Note: the PDK is modified. The flow below ran on ASAP7 with modified .lib files, in which the cells' delays, pin capacitances and power were randomly rescaled. The results are therefore not those of the original ASAP7. The other PDK files (.lef, .gds, wire RC) are unchanged.

**src/rtl/fifo_unpack.sv**
```systemverilog
`default_nettype none
// ============================================================================
// Module   : fifo_unpack
// Purpose  : Splits IN_WIDTH FIFO words into RATIO narrow valid/ready beats.
//            Optional zero-latency first beat: FIFO_UNPACK_BYPASS_EN.
// Revision : 1.0
// ============================================================================
module fifo_unpack #(
    parameter int IN_WIDTH  = 32,
    parameter int OUT_WIDTH = 8,
    parameter bit LSB_FIRST = 1'b1
) (
    input  logic                                  i_clk,
    input  logic                                  i_rst_n,
    input  logic                                  i_fifo_empty,
    input  logic [IN_WIDTH-1:0]                   i_fifo_rdata,
    output logic                                  o_fifo_pop,
    input  logic                                  i_flush,
    output logic                                  o_valid,
    input  logic                                  i_ready,
    output logic [OUT_WIDTH-1:0]                  o_data,
    output logic                                  o_last,
    output logic [$clog2(IN_WIDTH/OUT_WIDTH)-1:0] o_beat_idx
);

    localparam int               RATIO    = IN_WIDTH / OUT_WIDTH;
    localparam int               CNT_W    = $clog2(RATIO);
    localparam logic [CNT_W-1:0] LAST_IDX = CNT_W'(RATIO - 1);

    typedef enum logic [0:0] {
        IDLE = 1'b0,
        HOLD = 1'b1
    } state_t;

    state_t               state;
    state_t               state_nxt;
    logic [CNT_W-1:0]     cnt;
    logic [CNT_W-1:0]     cnt_nxt;
    logic [IN_WIDTH-1:0]  hold_word;
    logic                 load;
    logic [CNT_W-1:0]     slice_sel;
    logic [OUT_WIDTH-1:0] hold_beat;

    // Beat order only changes which slice the counter selects.
    assign slice_sel = LSB_FIRST ? cnt : (LAST_IDX - cnt);

    always_comb begin
        hold_beat = hold_word[OUT_WIDTH-1:0];
        for (int i = 0; i < RATIO; i++) begin
            if (slice_sel == CNT_W'(i)) begin
                hold_beat = hold_word[i*OUT_WIDTH +: OUT_WIDTH];
            end
        end
    end

`ifdef FIFO_UNPACK_BYPASS_EN
    logic [OUT_WIDTH-1:0] head_beat;

    assign head_beat = LSB_FIRST ? i_fifo_rdata[OUT_WIDTH-1:0]
                                 : i_fifo_rdata[IN_WIDTH-1 -: OUT_WIDTH];
`endif

    always_comb begin
        state_nxt  = state;
        cnt_nxt    = cnt;
        load       = 1'b0;
        o_fifo_pop = 1'b0;
        o_valid    = 1'b0;
        o_data     = hold_beat;
        o_last     = 1'b0;
        o_beat_idx = '0;
        // Reset and flush both suppress any transfer in the current cycle.
        if (!i_rst_n || i_flush) begin
            state_nxt = IDLE;
            cnt_nxt   = '0;
        end else begin
            case (state)
                IDLE: begin
                    if (!i_fifo_empty) begin
`ifdef FIFO_UNPACK_BYPASS_EN
                        o_valid = 1'b1;
                        o_data  = head_beat;
                        if (i_ready) begin
                            o_fifo_pop = 1'b1;
                            load       = 1'b1;
                            cnt_nxt    = CNT_W'(1);
                            state_nxt  = HOLD;
                        end
`else
                        o_fifo_pop = 1'b1;
                        load       = 1'b1;
                        cnt_nxt    = '0;
                        state_nxt  = HOLD;
`endif
                    end
                end
                HOLD: begin
                    o_valid    = 1'b1;
                    o_beat_idx = cnt;
                    o_last     = (cnt == LAST_IDX);
                    if (i_ready) begin
                        if (cnt != LAST_IDX) begin
                            cnt_nxt = cnt + 1'b1;
                        end else if (!i_fifo_empty) begin
                            o_fifo_pop = 1'b1;
                            load       = 1'b1;
                            cnt_nxt    = '0;
                        end else begin
                            cnt_nxt   = '0;
                            state_nxt = IDLE;
                        end
                    end
                end
                default: begin
                    state_nxt = IDLE;
                    cnt_nxt   = '0;
                end
            endcase
        end
    end

    always_ff @(posedge i_clk) begin
        if (!i_rst_n) begin
            state <= IDLE;
            cnt   <= '0;
        end else begin
            state <= state_nxt;
            cnt   <= cnt_nxt;
        end
    end

    // The holding register carries data only; it needs no reset.
    always_ff @(posedge i_clk) begin
        if (load) begin
            hold_word <= i_fifo_rdata;
        end
    end

`ifdef SIMULATION
    if ((IN_WIDTH % OUT_WIDTH) != 0 || RATIO < 2) begin : g_bad_params
        $error("fifo_unpack: IN_WIDTH must be a multiple of OUT_WIDTH with RATIO >= 2");
    end

    a_no_pop_when_empty : assert property (@(posedge i_clk) disable iff (!i_rst_n)
        !(o_fifo_pop && i_fifo_empty));

    a_data_stable : assert property (@(posedge i_clk) disable iff (!i_rst_n)
        (o_valid && !i_ready) |=> (!o_valid || $stable(o_data)));
`endif

endmodule
`default_nettype wire

```
**config.mk**
```make
export PLATFORM = asap7
export DESIGN_NAME = fifo_unpack
export DESIGN_NICKNAME = d
export VERILOG_FILES = /design/src/rtl/fifo_unpack.sv
export SDC_FILE = /design/constraint.sdc
export NUM_CORES = 1
export LEC_CHECK = 0
export BUFFER_PORTS_ARGS = -buffer_cell BUFx2_ASAP7_75t_R
export CAP_MARGIN = 20
export CORE_ASPECT_RATIO = 0.75
export CORE_UTILIZATION = 48
export CORNER = WC
export CTS_CLUSTER_SIZE = 25
export DETAILED_ROUTE_END_ITERATION = 8
export GPL_ROUTABILITY_DRIVEN = 1
export PLACE_DENSITY = 0.77
export SYNTH_ARGS = -nofsm -noshare
export SYNTH_HDL_FRONTEND = slang
export SYNTH_SLANG_ARGS = --single-unit
export WC_NLDM_LIB_FILES = /design/modified/asap7sc7p5t_AO_RVT_SS_nldm_211120.lib /design/modified/asap7sc7p5t_INVBUF_RVT_SS_nldm_220122.lib /design/modified/asap7sc7p5t_OA_RVT_SS_nldm_211120.lib /design/modified/asap7sc7p5t_SIMPLE_RVT_SS_nldm_211120.lib /design/modified/asap7sc7p5t_SEQ_RVT_SS_nldm_220123.lib
```
**constraint.sdc**
```tcl
# times in ps, capacitances in fF
create_clock -name i_clk -period 200 [get_ports i_clk]
set_input_delay 30 -clock i_clk [delete_from_list [all_inputs] [get_ports i_clk]]
set_output_delay 30 -clock i_clk [all_outputs]
set_load 1 [all_outputs]
```
**asap7_excerpts/config.mk**
```make
# Excerpt of asap7/config.mk
# A value set with ?= is a default, which the design's own settings replace.
export DONT_USE_CELLS          = *x1p*_ASAP7* *xp*_ASAP7*
export DONT_USE_CELLS          += SDF* ICG*
export IO_PLACER_H             ?= M4
export IO_PLACER_V             ?= M5
export PLACE_DENSITY ?= 0.60
export MIN_ROUTING_LAYER       ?= M2
export MIN_CLK_ROUTING_LAYER   ?= M4
export MAX_ROUTING_LAYER       ?= M7
```
**asap7_excerpts/tech.lef**
```lef
# Excerpt of asap7/lef/asap7_tech_1x_201209.lef
LAYER M1
  TYPE ROUTING ;
  DIRECTION VERTICAL ;
  PITCH 0.036 ;
  WIDTH 0.018 ;
END M1
LAYER M2
  TYPE ROUTING ;
  DIRECTION HORIZONTAL ;
  WIDTH 0.018 ;
  PITCH 0.045 0.036 ;
END M2
LAYER M3
  TYPE ROUTING ;
  DIRECTION VERTICAL ;
  PITCH 0.036 ;
  WIDTH 0.018 ;
END M3
LAYER M4
  TYPE ROUTING ;
  DIRECTION HORIZONTAL ;
  PITCH 0.048 ;
  WIDTH 0.024 ;
END M4
LAYER M5
  TYPE ROUTING ;
  DIRECTION VERTICAL ;
  PITCH 0.048 ;
  WIDTH 0.024 ;
END M5
LAYER M6
  TYPE ROUTING ;
  DIRECTION HORIZONTAL ;
  PITCH 0.064 ;
  WIDTH 0.032 ;
END M6
LAYER M7
  TYPE ROUTING ;
  DIRECTION VERTICAL ;
  PITCH 0.064 ;
  WIDTH 0.032 ;
  TYPE ROUTING ;
  DIRECTION VERTICAL ;
END M7
# Excerpt of asap7/lef/asap7sc7p5t_28_R_1x_220121a.lef
SITE asap7sc7p5t
  CLASS CORE ;
  SIZE 0.054 BY 0.270 ;
END asap7sc7p5t
```
**asap7_excerpts/setRC.tcl**
```tcl
# Excerpt of asap7/setRC.tcl
# kohm/um and fF/um, for estimates until the routed wires are extracted.
set_layer_rc -layer M2 -resistance 4.62311E-02 -capacitance 1.84542E-01
set_layer_rc -layer M3 -resistance 3.63251E-02 -capacitance 1.53955E-01
set_layer_rc -layer M4 -resistance 2.03083E-02 -capacitance 1.89434E-01
set_layer_rc -layer M5 -resistance 1.93005E-02 -capacitance 1.71593E-01
set_layer_rc -layer M6 -resistance 1.18619E-02 -capacitance 1.76146E-01
set_layer_rc -layer M7 -resistance 1.25311E-02 -capacitance 1.47030E-01
set_wire_rc -signal -resistance 3.23151E-02 -capacitance 1.73323E-01
set_wire_rc -clock -resistance 5.13971E-02 -capacitance 1.44549E-01
```
**asap7_excerpts/modified/cells.lib**
```liberty
/* Modified .lib (not the original ASAP7 values) */
/* Excerpt of the modified library that the flow read. Cells: for some kinds of gate, the type with
   the most instances after synthesis. Some cells of the worst setup path after layout are included.
   Some of that path's arcs have their delay table, with only the index points near the path's slews
   and loads. Where several tables fit an arc's edges, the slowest sets its delay; tables that set
   no delay on this path are left out. Further tables are examples, with their first few index
   points only. Units and nominal conditions, the same in each file, are given once. Other cells,
   attributes and tables are omitted. */
/* /design/modified/asap7sc7p5t_AO_RVT_SS_nldm_211120.lib (modified) */
library (asap7sc7p5t_AO_RVT_SS_nldm_211120) {
  delay_model : table_lookup;
  capacitive_load_unit (1,ff);
  leakage_power_unit : "1pW";
  time_unit : "1ps";
  voltage_unit : "1V";
  input_threshold_pct_fall : 50;
  input_threshold_pct_rise : 50;
  nom_voltage : 0.63;
  output_threshold_pct_fall : 50;
  output_threshold_pct_rise : 50;
  slew_lower_threshold_pct_fall : 10;
  slew_lower_threshold_pct_rise : 10;
  slew_upper_threshold_pct_fall : 90;
  slew_upper_threshold_pct_rise : 90;
  lu_table_template (delay_template_7x7_x1) {
    variable_1 : input_net_transition;
    variable_2 : total_output_net_capacitance;
  }
  cell (AO21x1_ASAP7_75t_R) {
    area : 0.08748;
    leakage_power () {
      value : 1069.03;
    }
    pin (Y) {
      direction : output;
      function : "(A1 * A2) + (B)";
      timing () {
        related_pin : "B";
        timing_sense : positive_unate;
        timing_type : combinational;
        when : "(!A1 * A2)";
        cell_fall (delay_template_7x7_x1) {
          index_1 ("10, 20, 40");
          index_2 ("0.72, 1.44");
          values ( \
            "29.952, 34.2039", \
            "32.1086, 36.3711", \
            "36.4388, 40.7035" \
          );
        }
      }
    }
    pin (A1) {
      direction : input;
      capacitance : 0.607117;
    }
    pin (A2) {
      direction : input;
      capacitance : 0.623337;
    }
    pin (B) {
      direction : input;
      capacitance : 0.624386;
    }
  }
}
/* /design/modified/asap7sc7p5t_INVBUF_RVT_SS_nldm_220122.lib (modified) */
library (asap7sc7p5t_INVBUF_RVT_SS_nldm_211120) {
  lu_table_template (delay_template_7x7_x1) {
    variable_1 : input_net_transition;
    variable_2 : total_output_net_capacitance;
  }
  cell (BUFx2_ASAP7_75t_R) {
    area : 0.0729;
    leakage_power () {
      value : 1320.13;
    }
    pin (Y) {
      direction : output;
      function : "A";
    }
    pin (A) {
      direction : input;
      capacitance : 0.48624;
    }
  }
  cell (BUFx3_ASAP7_75t_R) {
    area : 0.08748;
    pin (Y) {
      direction : output;
      function : "A";
      timing () {
        related_pin : "A";
        timing_sense : positive_unate;
        timing_type : combinational;
        cell_fall (delay_template_7x7_x1) {
          index_1 ("5, 10, 20, 40");
          index_2 ("1.44, 2.88");
          values ( \
            "14.8916, 16.9129", \
            "15.8592, 17.8911", \
            "18.0518, 20.0858", \
            "22.2235, 24.242" \
          );
        }
      }
    }
    pin (A) {
      direction : input;
      capacitance : 0.564199;
    }
  }
  cell (INVx1_ASAP7_75t_R) {
    area : 0.04374;
    leakage_power () {
      value : 643.514;
    }
    pin (Y) {
      direction : output;
      function : "!A";
      timing () {
        related_pin : "A";
        timing_sense : negative_unate;
        timing_type : combinational;
        cell_rise (delay_template_7x7_x1) {
          index_1 ("5, 10");
          index_2 ("0.72, 1.44");
          values ( \
            "7.05458, 10.3825", \
            "8.3109, 11.6618" \
          );
        }
      }
    }
    pin (A) {
      direction : input;
      capacitance : 0.677156;
    }
  }
}
/* /design/modified/asap7sc7p5t_OA_RVT_SS_nldm_211120.lib (modified) */
library (asap7sc7p5t_OA_RVT_SS_nldm_211120) {
  lu_table_template (delay_template_7x7_x1) {
    variable_1 : input_net_transition;
    variable_2 : total_output_net_capacitance;
  }
  power_lut_template (power_template_7x7_x1) {
    variable_1 : input_transition_time;
    variable_2 : total_output_net_capacitance;
  }
  cell (OA211x2_ASAP7_75t_R) {
    area : 0.11664;
    pin (Y) {
      direction : output;
      function : "(A1 * B * C) + (A2 * B * C)";
      timing () {
        related_pin : "C";
        timing_sense : positive_unate;
        timing_type : combinational;
        when : "(A1 * A2 * B)";
        cell_fall (delay_template_7x7_x1) {
          index_1 ("10, 20, 40");
          index_2 ("1.44, 2.88");
          values ( \
            "45.5114, 50.5367", \
            "48.2046, 53.2383", \
            "54.1429, 59.1483" \
          );
        }
      }
    }
    pin (A1) {
      direction : input;
      capacitance : 0.457043;
    }
    pin (A2) {
      direction : input;
      capacitance : 0.486217;
    }
    pin (B) {
      direction : input;
      capacitance : 0.368591;
    }
    pin (C) {
      direction : input;
      capacitance : 0.378908;
    }
  }
  cell (OA21x2_ASAP7_75t_R) {
    area : 0.10206;
    leakage_power () {
      value : 2770.2;
    }
    pin (Y) {
      direction : output;
      function : "(A1 * B) + (A2 * B)";
      internal_power () {
        related_pin : "B";
        when : "(!A1 * A2)";
        rise_power (power_template_7x7_x1) {
          index_1 ("5, 10");
          index_2 ("1.44, 2.88, 5.76");
          values ( \
            "0.105994, 0.11065, 0.114988", \
            "0.104511, 0.109003, 0.113416" \
          );
        }
      }
    }
    pin (A1) {
      direction : input;
      capacitance : 0.518135;
    }
    pin (A2) {
      direction : input;
      capacitance : 0.548353;
    }
    pin (B) {
      direction : input;
      capacitance : 0.536924;
    }
  }
}
/* /design/modified/asap7sc7p5t_SIMPLE_RVT_SS_nldm_211120.lib (modified) */
library (asap7sc7p5t_SIMPLE_RVT_SS_nldm_211120) {
  lu_table_template (delay_template_7x7_x1) {
    variable_1 : input_net_transition;
    variable_2 : total_output_net_capacitance;
  }
  power_lut_template (power_template_7x7_x1) {
    variable_1 : input_transition_time;
    variable_2 : total_output_net_capacitance;
  }
  cell (AND3x1_ASAP7_75t_R) {
    area : 0.08748;
    leakage_power () {
      value : 889.602;
    }
    pin (Y) {
      direction : output;
      function : "(A * B * C)";
      timing () {
        related_pin : "A";
        timing_sense : positive_unate;
        timing_type : combinational;
        cell_rise (delay_template_7x7_x1) {
          index_1 ("5, 10, 20");
          index_2 ("0.72, 1.44");
          values ( \
            "18.7705, 22.1852", \
            "19.4791, 22.8736", \
            "21.1032, 24.5077" \
          );
        }
      }
    }
    pin (A) {
      direction : input;
      capacitance : 0.455394;
    }
    pin (B) {
      direction : input;
      capacitance : 0.42424;
    }
    pin (C) {
      direction : input;
      capacitance : 0.423585;
    }
  }
  cell (NAND2x1_ASAP7_75t_R) {
    area : 0.08748;
    leakage_power () {
      value : 1101.49;
    }
    pin (Y) {
      direction : output;
      function : "(!A) + (!B)";
      timing () {
        related_pin : "B";
        timing_sense : negative_unate;
        timing_type : combinational;
        cell_fall (delay_template_7x7_x1) {
          index_1 ("10, 20, 40, 80");
          index_2 ("0.72, 1.44");
          values ( \
            "8.44976, 10.9934", \
            "10.7853, 13.6837", \
            "13.9215, 17.9017", \
            "17.8206, 23.2804" \
          );
        }
      }
    }
    pin (A) {
      direction : input;
      capacitance : 1.04514;
    }
    pin (B) {
      direction : input;
      capacitance : 1.04462;
    }
  }
  cell (NOR2x1_ASAP7_75t_R) {
    area : 0.08748;
    leakage_power () {
      value : 811.518;
    }
    pin (Y) {
      direction : output;
      function : "(!A * !B)";
      timing () {
        related_pin : "A";
        timing_sense : negative_unate;
        timing_type : combinational;
        cell_rise (delay_template_7x7_x1) {
          index_1 ("5, 10");
          index_2 ("0.72, 1.44, 2.88");
          values ( \
            "7.25124, 9.6693, 14.4526", \
            "8.09994, 10.5359, 15.3389" \
          );
        }
      }
    }
    pin (A) {
      direction : input;
      capacitance : 0.996617;
    }
    pin (B) {
      direction : input;
      capacitance : 1.01299;
    }
  }
  cell (OR3x1_ASAP7_75t_R) {
    area : 0.08748;
    leakage_power () {
      value : 721.044;
    }
    pin (Y) {
      direction : output;
      function : "(A) + (B) + (C)";
      timing () {
        related_pin : "A";
        timing_sense : positive_unate;
        timing_type : combinational;
        cell_rise (delay_template_7x7_x1) {
          index_1 ("5, 10");
          index_2 ("0.72, 1.44");
          values ( \
            "10.5879, 13.2702", \
            "11.5478, 14.2433" \
          );
        }
      }
      internal_power () {
        related_pin : "C";
        rise_power (power_template_7x7_x1) {
          index_1 ("5, 10, 20");
          index_2 ("0.72, 1.44");
          values ( \
            "0.040949, 0.0424177", \
            "0.0401305, 0.0415997", \
            "0.0381232, 0.0393599" \
          );
        }
      }
    }
    pin (A) {
      direction : input;
      capacitance : 0.598605;
    }
    pin (B) {
      direction : input;
      capacitance : 0.556884;
    }
    pin (C) {
      direction : input;
      capacitance : 0.557452;
    }
  }
}
/* /design/modified/asap7sc7p5t_SEQ_RVT_SS_nldm_220123.lib (modified) */
library (asap7sc7p5t_SEQ_RVT_SS_nldm_220123) {
  lu_table_template (delay_template_7x7) {
    variable_1 : input_net_transition;
    variable_2 : total_output_net_capacitance;
  }
  power_lut_template (passive_power_template_7x1) {
    variable_1 : input_transition_time;
  }
  cell (DFFHQNx1_ASAP7_75t_R) {
    area : 0.2916;
    leakage_power () {
      value : 2676;
    }
    pin (QN) {
      direction : output;
      function : "IQN";
    }
    pin (CLK) {
      direction : input;
      capacitance : 0.464504;
      internal_power () {
        when : "(!D * !QN)";
        fall_power (passive_power_template_7x1) {
          index_1 ("5, 10");
          values ( \
            "0.43325, 0.431231" \
          );
        }
      }
    }
    pin (D) {
      direction : input;
      capacitance : 0.545715;
    }
    ff (IQN,IQNN) {
      clocked_on : "CLK";
      next_state : "!D";
    }
  }
  cell (DFFHQNx2_ASAP7_75t_R) {
    area : 0.30618;
    pin (QN) {
      direction : output;
      function : "IQN";
      timing () {
        related_pin : "CLK";
        timing_sense : non_unate;
        timing_type : rising_edge;
        cell_rise (delay_template_7x7) {
          index_1 ("10, 20, 40");
          index_2 ("2.88, 5.76");
          values ( \
            "75.9712, 87.89", \
            "79.1035, 91.0189", \
            "84.8777, 96.7989" \
          );
        }
      }
    }
    pin (CLK) {
      direction : input;
      capacitance : 0.466097;
    }
    pin (D) {
      direction : input;
      capacitance : 0.546083;
    }
    ff (IQN,IQNN) {
      clocked_on : "CLK";
      next_state : "!D";
    }
  }
}
```
Results with the modified .lib:
### Yosys cells after proc, flatten, opt, wreduce, memory -nomap -nowiden

Cells that the tools add are included.

| word-level totals | value |
|---|---|
| bits in registers | 35 |
| latch bits | 0 |
| RAM bits | 0 |
| bits in read-only memories | 0 |
| input bits | 37 |
| output and inout port bits | 13 |
| logic and storage cells | 37 |
| memories kept | 0 |

| cells by class | value |
|---|---|
| add/sub/neg operators | 1 |
| $mul | 0 |
| divide/modulo/power cells | 0 |
| order comparisons | 0 |
| equality and inequality tests | 6 |
| shifts and indexed selects | 0 |
| mux-type cells | 21 |
| bitwise operators | 2 |
| reductions and logical operators | 4 |

Operator list:

| operator | count |
|---|---|
| $mux W8 | 3 |
| $mux W1 | 10 |
| $mux W2 | 5 |
| $ne A2 B2 Y1 const B | 3 |
| $eq A2 B2 Y1 const B | 2 |
| $pmux W1 S2 | 2 |
| $pmux W2 S2 | 1 |
| $add A2 B1 Y2 const B | 1 |
| $eq A2 B1 Y1 const B | 1 |
| $not A1 Y1 | 2 |
| $reduce_and A2 Y1 | 1 |
| $reduce_or A2 Y1 | 1 |
| $logic_not A1 Y1 | 1 |
| $logic_or A1 B1 Y1 | 1 |

### Logic depth before layout (Yosys ltp)

| depth | value |
|---|---|
| depth after elaboration | 5 |
| mapped depth | 6 |
| mapped depth without buffers | 4 |

### Least setup slack after synthesis

Ideal clock, no wire load.

| timing path | value |
|---|---|
| path kind | reg2out |
| start | register cnt[0] |
| end | output o_data[0] |
| data arrival time | 194.0 ps |
| data required time | 170.0 ps |
| setup slack | -24.0 ps |
| stages on the path, launching flop included | 5 |
| buffers on the path | 1 |
| cell sequence | DFFHQNx1 INVx1 BUFx2 OA211x2 AO21x1 |

| between the ends | value |
|---|---|
| word-level cells in the longest chain between the ends | 4 |
| elaborated cells on any way between the ends | 6 |
| those cells by class | eq/ne: 3; mux: 3 |

Ends and longest elaborated chain:

| what | RTL line | text |
|---|---|---|
| start, declared | 37 | `logic [CNT_W-1:0] cnt;` |
| start signal, assigned | 128 | `cnt <= cnt_nxt;` |
| $eq A2 B1 Y1 | 50 | `if (slice_sel == CNT_W'(i)) begin` |
| $mux W8 (2 in series) | 50 |  |
| $mux W8 (*) | 50 |  |
| end, declared | 21 | `output logic [OUT_WIDTH-1:0] o_data,` |

Every way passes the cells marked *; elsewhere a longest branch is shown, timed or not.

### Final worst setup path

| timing path | value |
|---|---|
| start | register cnt[1] |
| end | output o_data[4] |

The elaborated chain is that of the path after synthesis.

### Use of the excerpt's cells after synthesis

Instances and area:

| cell type | count | area (um^2) |
|---|---|---|
| INVx1 | 39 | 1.706 |
| OR3x1 | 36 | 3.149 |
| DFFHQNx1 | 35 | 10.206 |
| OA21x2 | 32 | 3.266 |
| AO21x1 | 19 | 1.662 |
| NOR2x1 | 10 | 0.875 |
| NAND2x1 | 9 | 0.787 |
| OA211x2 | 8 | 0.933 |
| BUFx2 | 7 | 0.510 |
| BUFx3 | 5 | 0.437 |
| AND3x1 | 1 | 0.087 |
| other types (8) | 12 | 1.516 |
| all cells | 213 | 25.136 |

### Worst setup path after layout, arc by arc

With extracted wires. A load is pins plus wire; the timer also models wire resistance, so a delay can differ from the table's value at that load.

| launch | value |
|---|---|
| path kind | reg2out |
| clock arrival at the launching flip-flop | 45.5 ps |

Arc by arc:

| cell type | arc | transitions | input wire delay (ps) | input transition (ps) | fanout | output load (fF) | cell delay (ps) |
|---|---|---|---|---|---|---|---|
| DFFHQNx2 | CLK to QN | rise to rise | 0.0 | 33.1 | 3 | 2.90 | 82.9 |
| BUFx6f | A to Y | rise to rise | 0.2 | 38.0 | 11 | 10.15 | 23.9 |
| NAND2x1 | B to Y | rise to fall | 1.5 | 20.0 | 1 | 0.61 | 10.3 |
| OA211x2 | C to Y | fall to fall | 0.1 | 11.7 | 1 | 1.22 | 45.2 |
| AO21x1 | B to Y | fall to fall | 0.2 | 18.3 | 1 | 0.95 | 33.1 |
| BUFx3 | A to Y | fall to fall | 0.1 | 16.0 | 1 | 1.33 | 17.0 |

| at the end point | value |
|---|---|
| data arrival time | 260.2 ps |
| data required time | 170.0 ps |
| setup slack | -90.2 ps |

Results with the modified .lib:
==> results.json <==
{
  "p_leak_nw": 419,
  "placed_cell_area_um2": 31.5,
  "arrival_ps": 260,
  "overflow": 0,
  "ys_types": 19,
  "min_from": "i_flush",
  "firstDrtPassIters": 2,
  "tightest_slew_ps": 57.4,
  "clk_latency_ps": 46,
  "drt_iter0_markers": 51,
  "die_w_um": 10.4,
  "status": "finished, violations left",
  "dp_cells": 320,
  "hold_end": "cnt[1]",
  "synth-seq-cells": 35,
  "cts_buffers": 5,
  "crit_family": "flip-flops",
  "wl_per_cell_um": 1.69,
  "hold_class": "in2reg",
  "htreeDepth": 2,
  "netlist_area_um2": 25.1,
  "rrSetupSlack_ps": -51,
  "root_buffer": "BUFx2",
  "min_period_ps": 290,
  "clk_pin_slew_worst_paths_ps": 33,
  "grt_util_all_layers": 0.0810,
  "timing.fmax_ghz": 3.45,
  "synth_warnings": 1,
  "dieArea_um2": 85.6,
  "grt_pass1_vias": 1984,
  "avgSynthCellArea_um2": 0.118,
  "grt_max_degree": 25,
  "cp.buffers_inverters": 2,
  "drtAntennaViolNets": 0,
  "crit_required_ps": 170,
  "insertedDiodeCount": 0,
  "hold_slack_ps": 13.5,
  "drive_gt1_frac": 0.505,
  "cap_violations": 0,
  "hold_viol_final": 0,
  "clock-sinks": 35,
  "final_cells": 345,
  "stdcell_area_um2": 35.4,
  "synth.top_cell.area_share": 0.406,
  "synth_top_area_cell": "DFFHQNx1",
  "setup.worst_path.class": "reg2out",
  "endpoint_kind": "primary output",
  "num_vias": 2154,
  "cp_max_fo": 11,
  "pin_count": 50,
  "areaGrowthSynthToFinish_pct": 41.0,
  "route.detailed.drc": 0,
  "r2r_end": "hold_word[13]",
  "hold_depth": 4,
  "crit_chain": "BUFx6f, NAND2x1, OA211x2, AO21x1, BUFx3",
  "fin_nets": 337,
  "die_y_um": 8.27,
  "vdd_ir_drop_max_uv": 4800,
  "rsz0062_at_grt": "true",
  "wl_um": 582,
  "crit_start": "cnt[1]",
  "dp_hpwl_um": 367,
  "r2r_start": "cnt[1]",
  "slew_viol_final": 0,
  "relSlewSlack": 0.821,
  "cp.depth": 5,
  "place_congestion": 0.504,
  "skew_ps": 4.29,
  "crit_path_top_delay_cell": "DFFHQNx2",
  "max_stage_delay_ps": 83,
  "setup_ws_ps": -90.2,
  "viasPerCell": 6.24,
  "std_cell_rows": 22,
  "utilization": 0.717,
  "yosysSeqAreaShare": 0.406,
  "cts_buffer_depth": 2,
  "syn_nets": 250,
  "post-route-period-util": 1.45,
  "finalSetupTns_ps": -2435,
  "p_per_area_nw_per_um2": 11500,
  "synth_area_leaders": "DFFHQNx1 (41%), OA21x2 (13%), OR3x1 (13%), INVx1 (6.8%), AO21x1 (6.6%)",
  "setup_viol": 46,
  "failed_checks": "setup timing",
  "cts_tree": "built",
  "core_area_um2": 49.4,
  "startpoint_type": "flip-flop",
  "start_util": 0.509,
  "io_buffers": 49,
  "grt_pass1_wl_um": 875,
  "rr_worst_depth": 7,
  "netlist_instances": 213
}
## through the flow
| step | total power [mW] | worst slack (ps) |
|---|---|---|
| 6_report | 0.409 | -90.2 |
| 4_1_cts | 0.401 | -85.7 |
| 2_1_floorplan | 0.295 | -18.4 |
| 3_5_place_dp | 0.326 | -35.8 |
| 5_1_grt | 0.422 | -98.5 |
| 3_3_place_gp | 0.325 | -33.4 |
## cells by family (layout without fill, tap and decap cells)
group                  count (synthesis)  after routing  synth area share
buffers and inverters                 55            143             0.126
flip-flops                            35             35             0.406
AO/OA/AOI/OAI                         63             63             0.256
AND/OR/NAND/NOR                       60             60             0.212
## where the power goes
group	internal, mW	switching [mW]
clock	0.0170	0.0589
sequential	0.204	0.0178
combinational	0.0590	0.0518
total	0.280	0.128
## how the worst max path moves through the flow
| stage | slack (ps) | endpoint |
|---|---|---|
| 3_5_place_dp | -36 | o_data[3] |
| 3_3_place_gp | -33 | o_data[3] |
| 6_report | -90 | o_data[4] |
| 2_1_floorplan | -18 | o_data[0] |
| 5_1_grt | -98 | o_data[4] |
| 4_1_cts | -86 | o_data[1] |
## cell usage after synthesis
cell type / number
INVx1: 39
OR3x1: 36
DFFHQNx1: 35
OA21x2: 32
AO21x1: 19
NOR2x1: 10
NAND2x1: 9
OA211x2: 8
BUFx2: 7
BUFx3: 5
AOI21x1: 2
BUFx4f: 2
BUFx6f: 2
OR2x2: 2
AND3x1: 1
NOR2x2: 1
OA31x2: 1
OAI21x1: 1
OR4x1: 1
## repair_timing
| item | in CTS | in global routing |
|---|---|---|
| endpoints found under the hold margin | 1 | 0 |
| setup buffers | 13 | 5 |
| endpoints found under the setup margin | 46 | 48 |
| resized for setup | 30 | 23 |
| pin swaps | 7 | 20 |
| hold buffers | 1 | 0 |
| cloned | 0 | 3 |
## flip-flops by register name (all words and copies together), names as in the netlist
signal / count
hold_word: 32
state: 1
cnt: 2
## routing by layer
layer / track usage / vias up / routed length [um]
M1: - / 868 / -
M2: 0.192 / 1119 / 237
M3: 0.138 / 133 / 258
M7: 0 / - / 0
M5: 0.0363 / 0 / 29
M4: 0.0318 / 34 / 56
M6: 0 / 0 / 0
## cell usage in the layout, fill, tap and decap left out, drive strengths merged, types with 2 or more instances in the layout
master | synthesis | layout
NAND2 | 9 | 9
AOI21 | 2 | 2
BUF | 16 | 102
OA21 | 32 | 32
OR2 | 2 | 2
OA211 | 8 | 8
INV | 39 | 41
AO21 | 19 | 19
DFFHQN | 35 | 35
OR3 | 36 | 36
NOR2 | 11 | 11
## worst reg2reg max path: stages (launching register included)
cell and delay [ps]:
DFFHQNx2 91, BUFx3 24, OA31x2 34, BUFx3 20
BUFx12f 17, BUFx12f 17, OR3x1 27, OA21x2 20
## layout make-up
type | instances | area [um2]
Timing Repair Buffer | 96 | 9.84
Clock buffer | 6 | 0.437
Multi-Input combinational cell | 123 | 11.8
Tap cell | 44 | 1.28
Fill cell | 246 | 14.0
Clock inverter | 2 | 0.146
Sequential cell | 35 | 10.2
Inverter | 39 | 1.75
(Power assumes the default switching activity.)
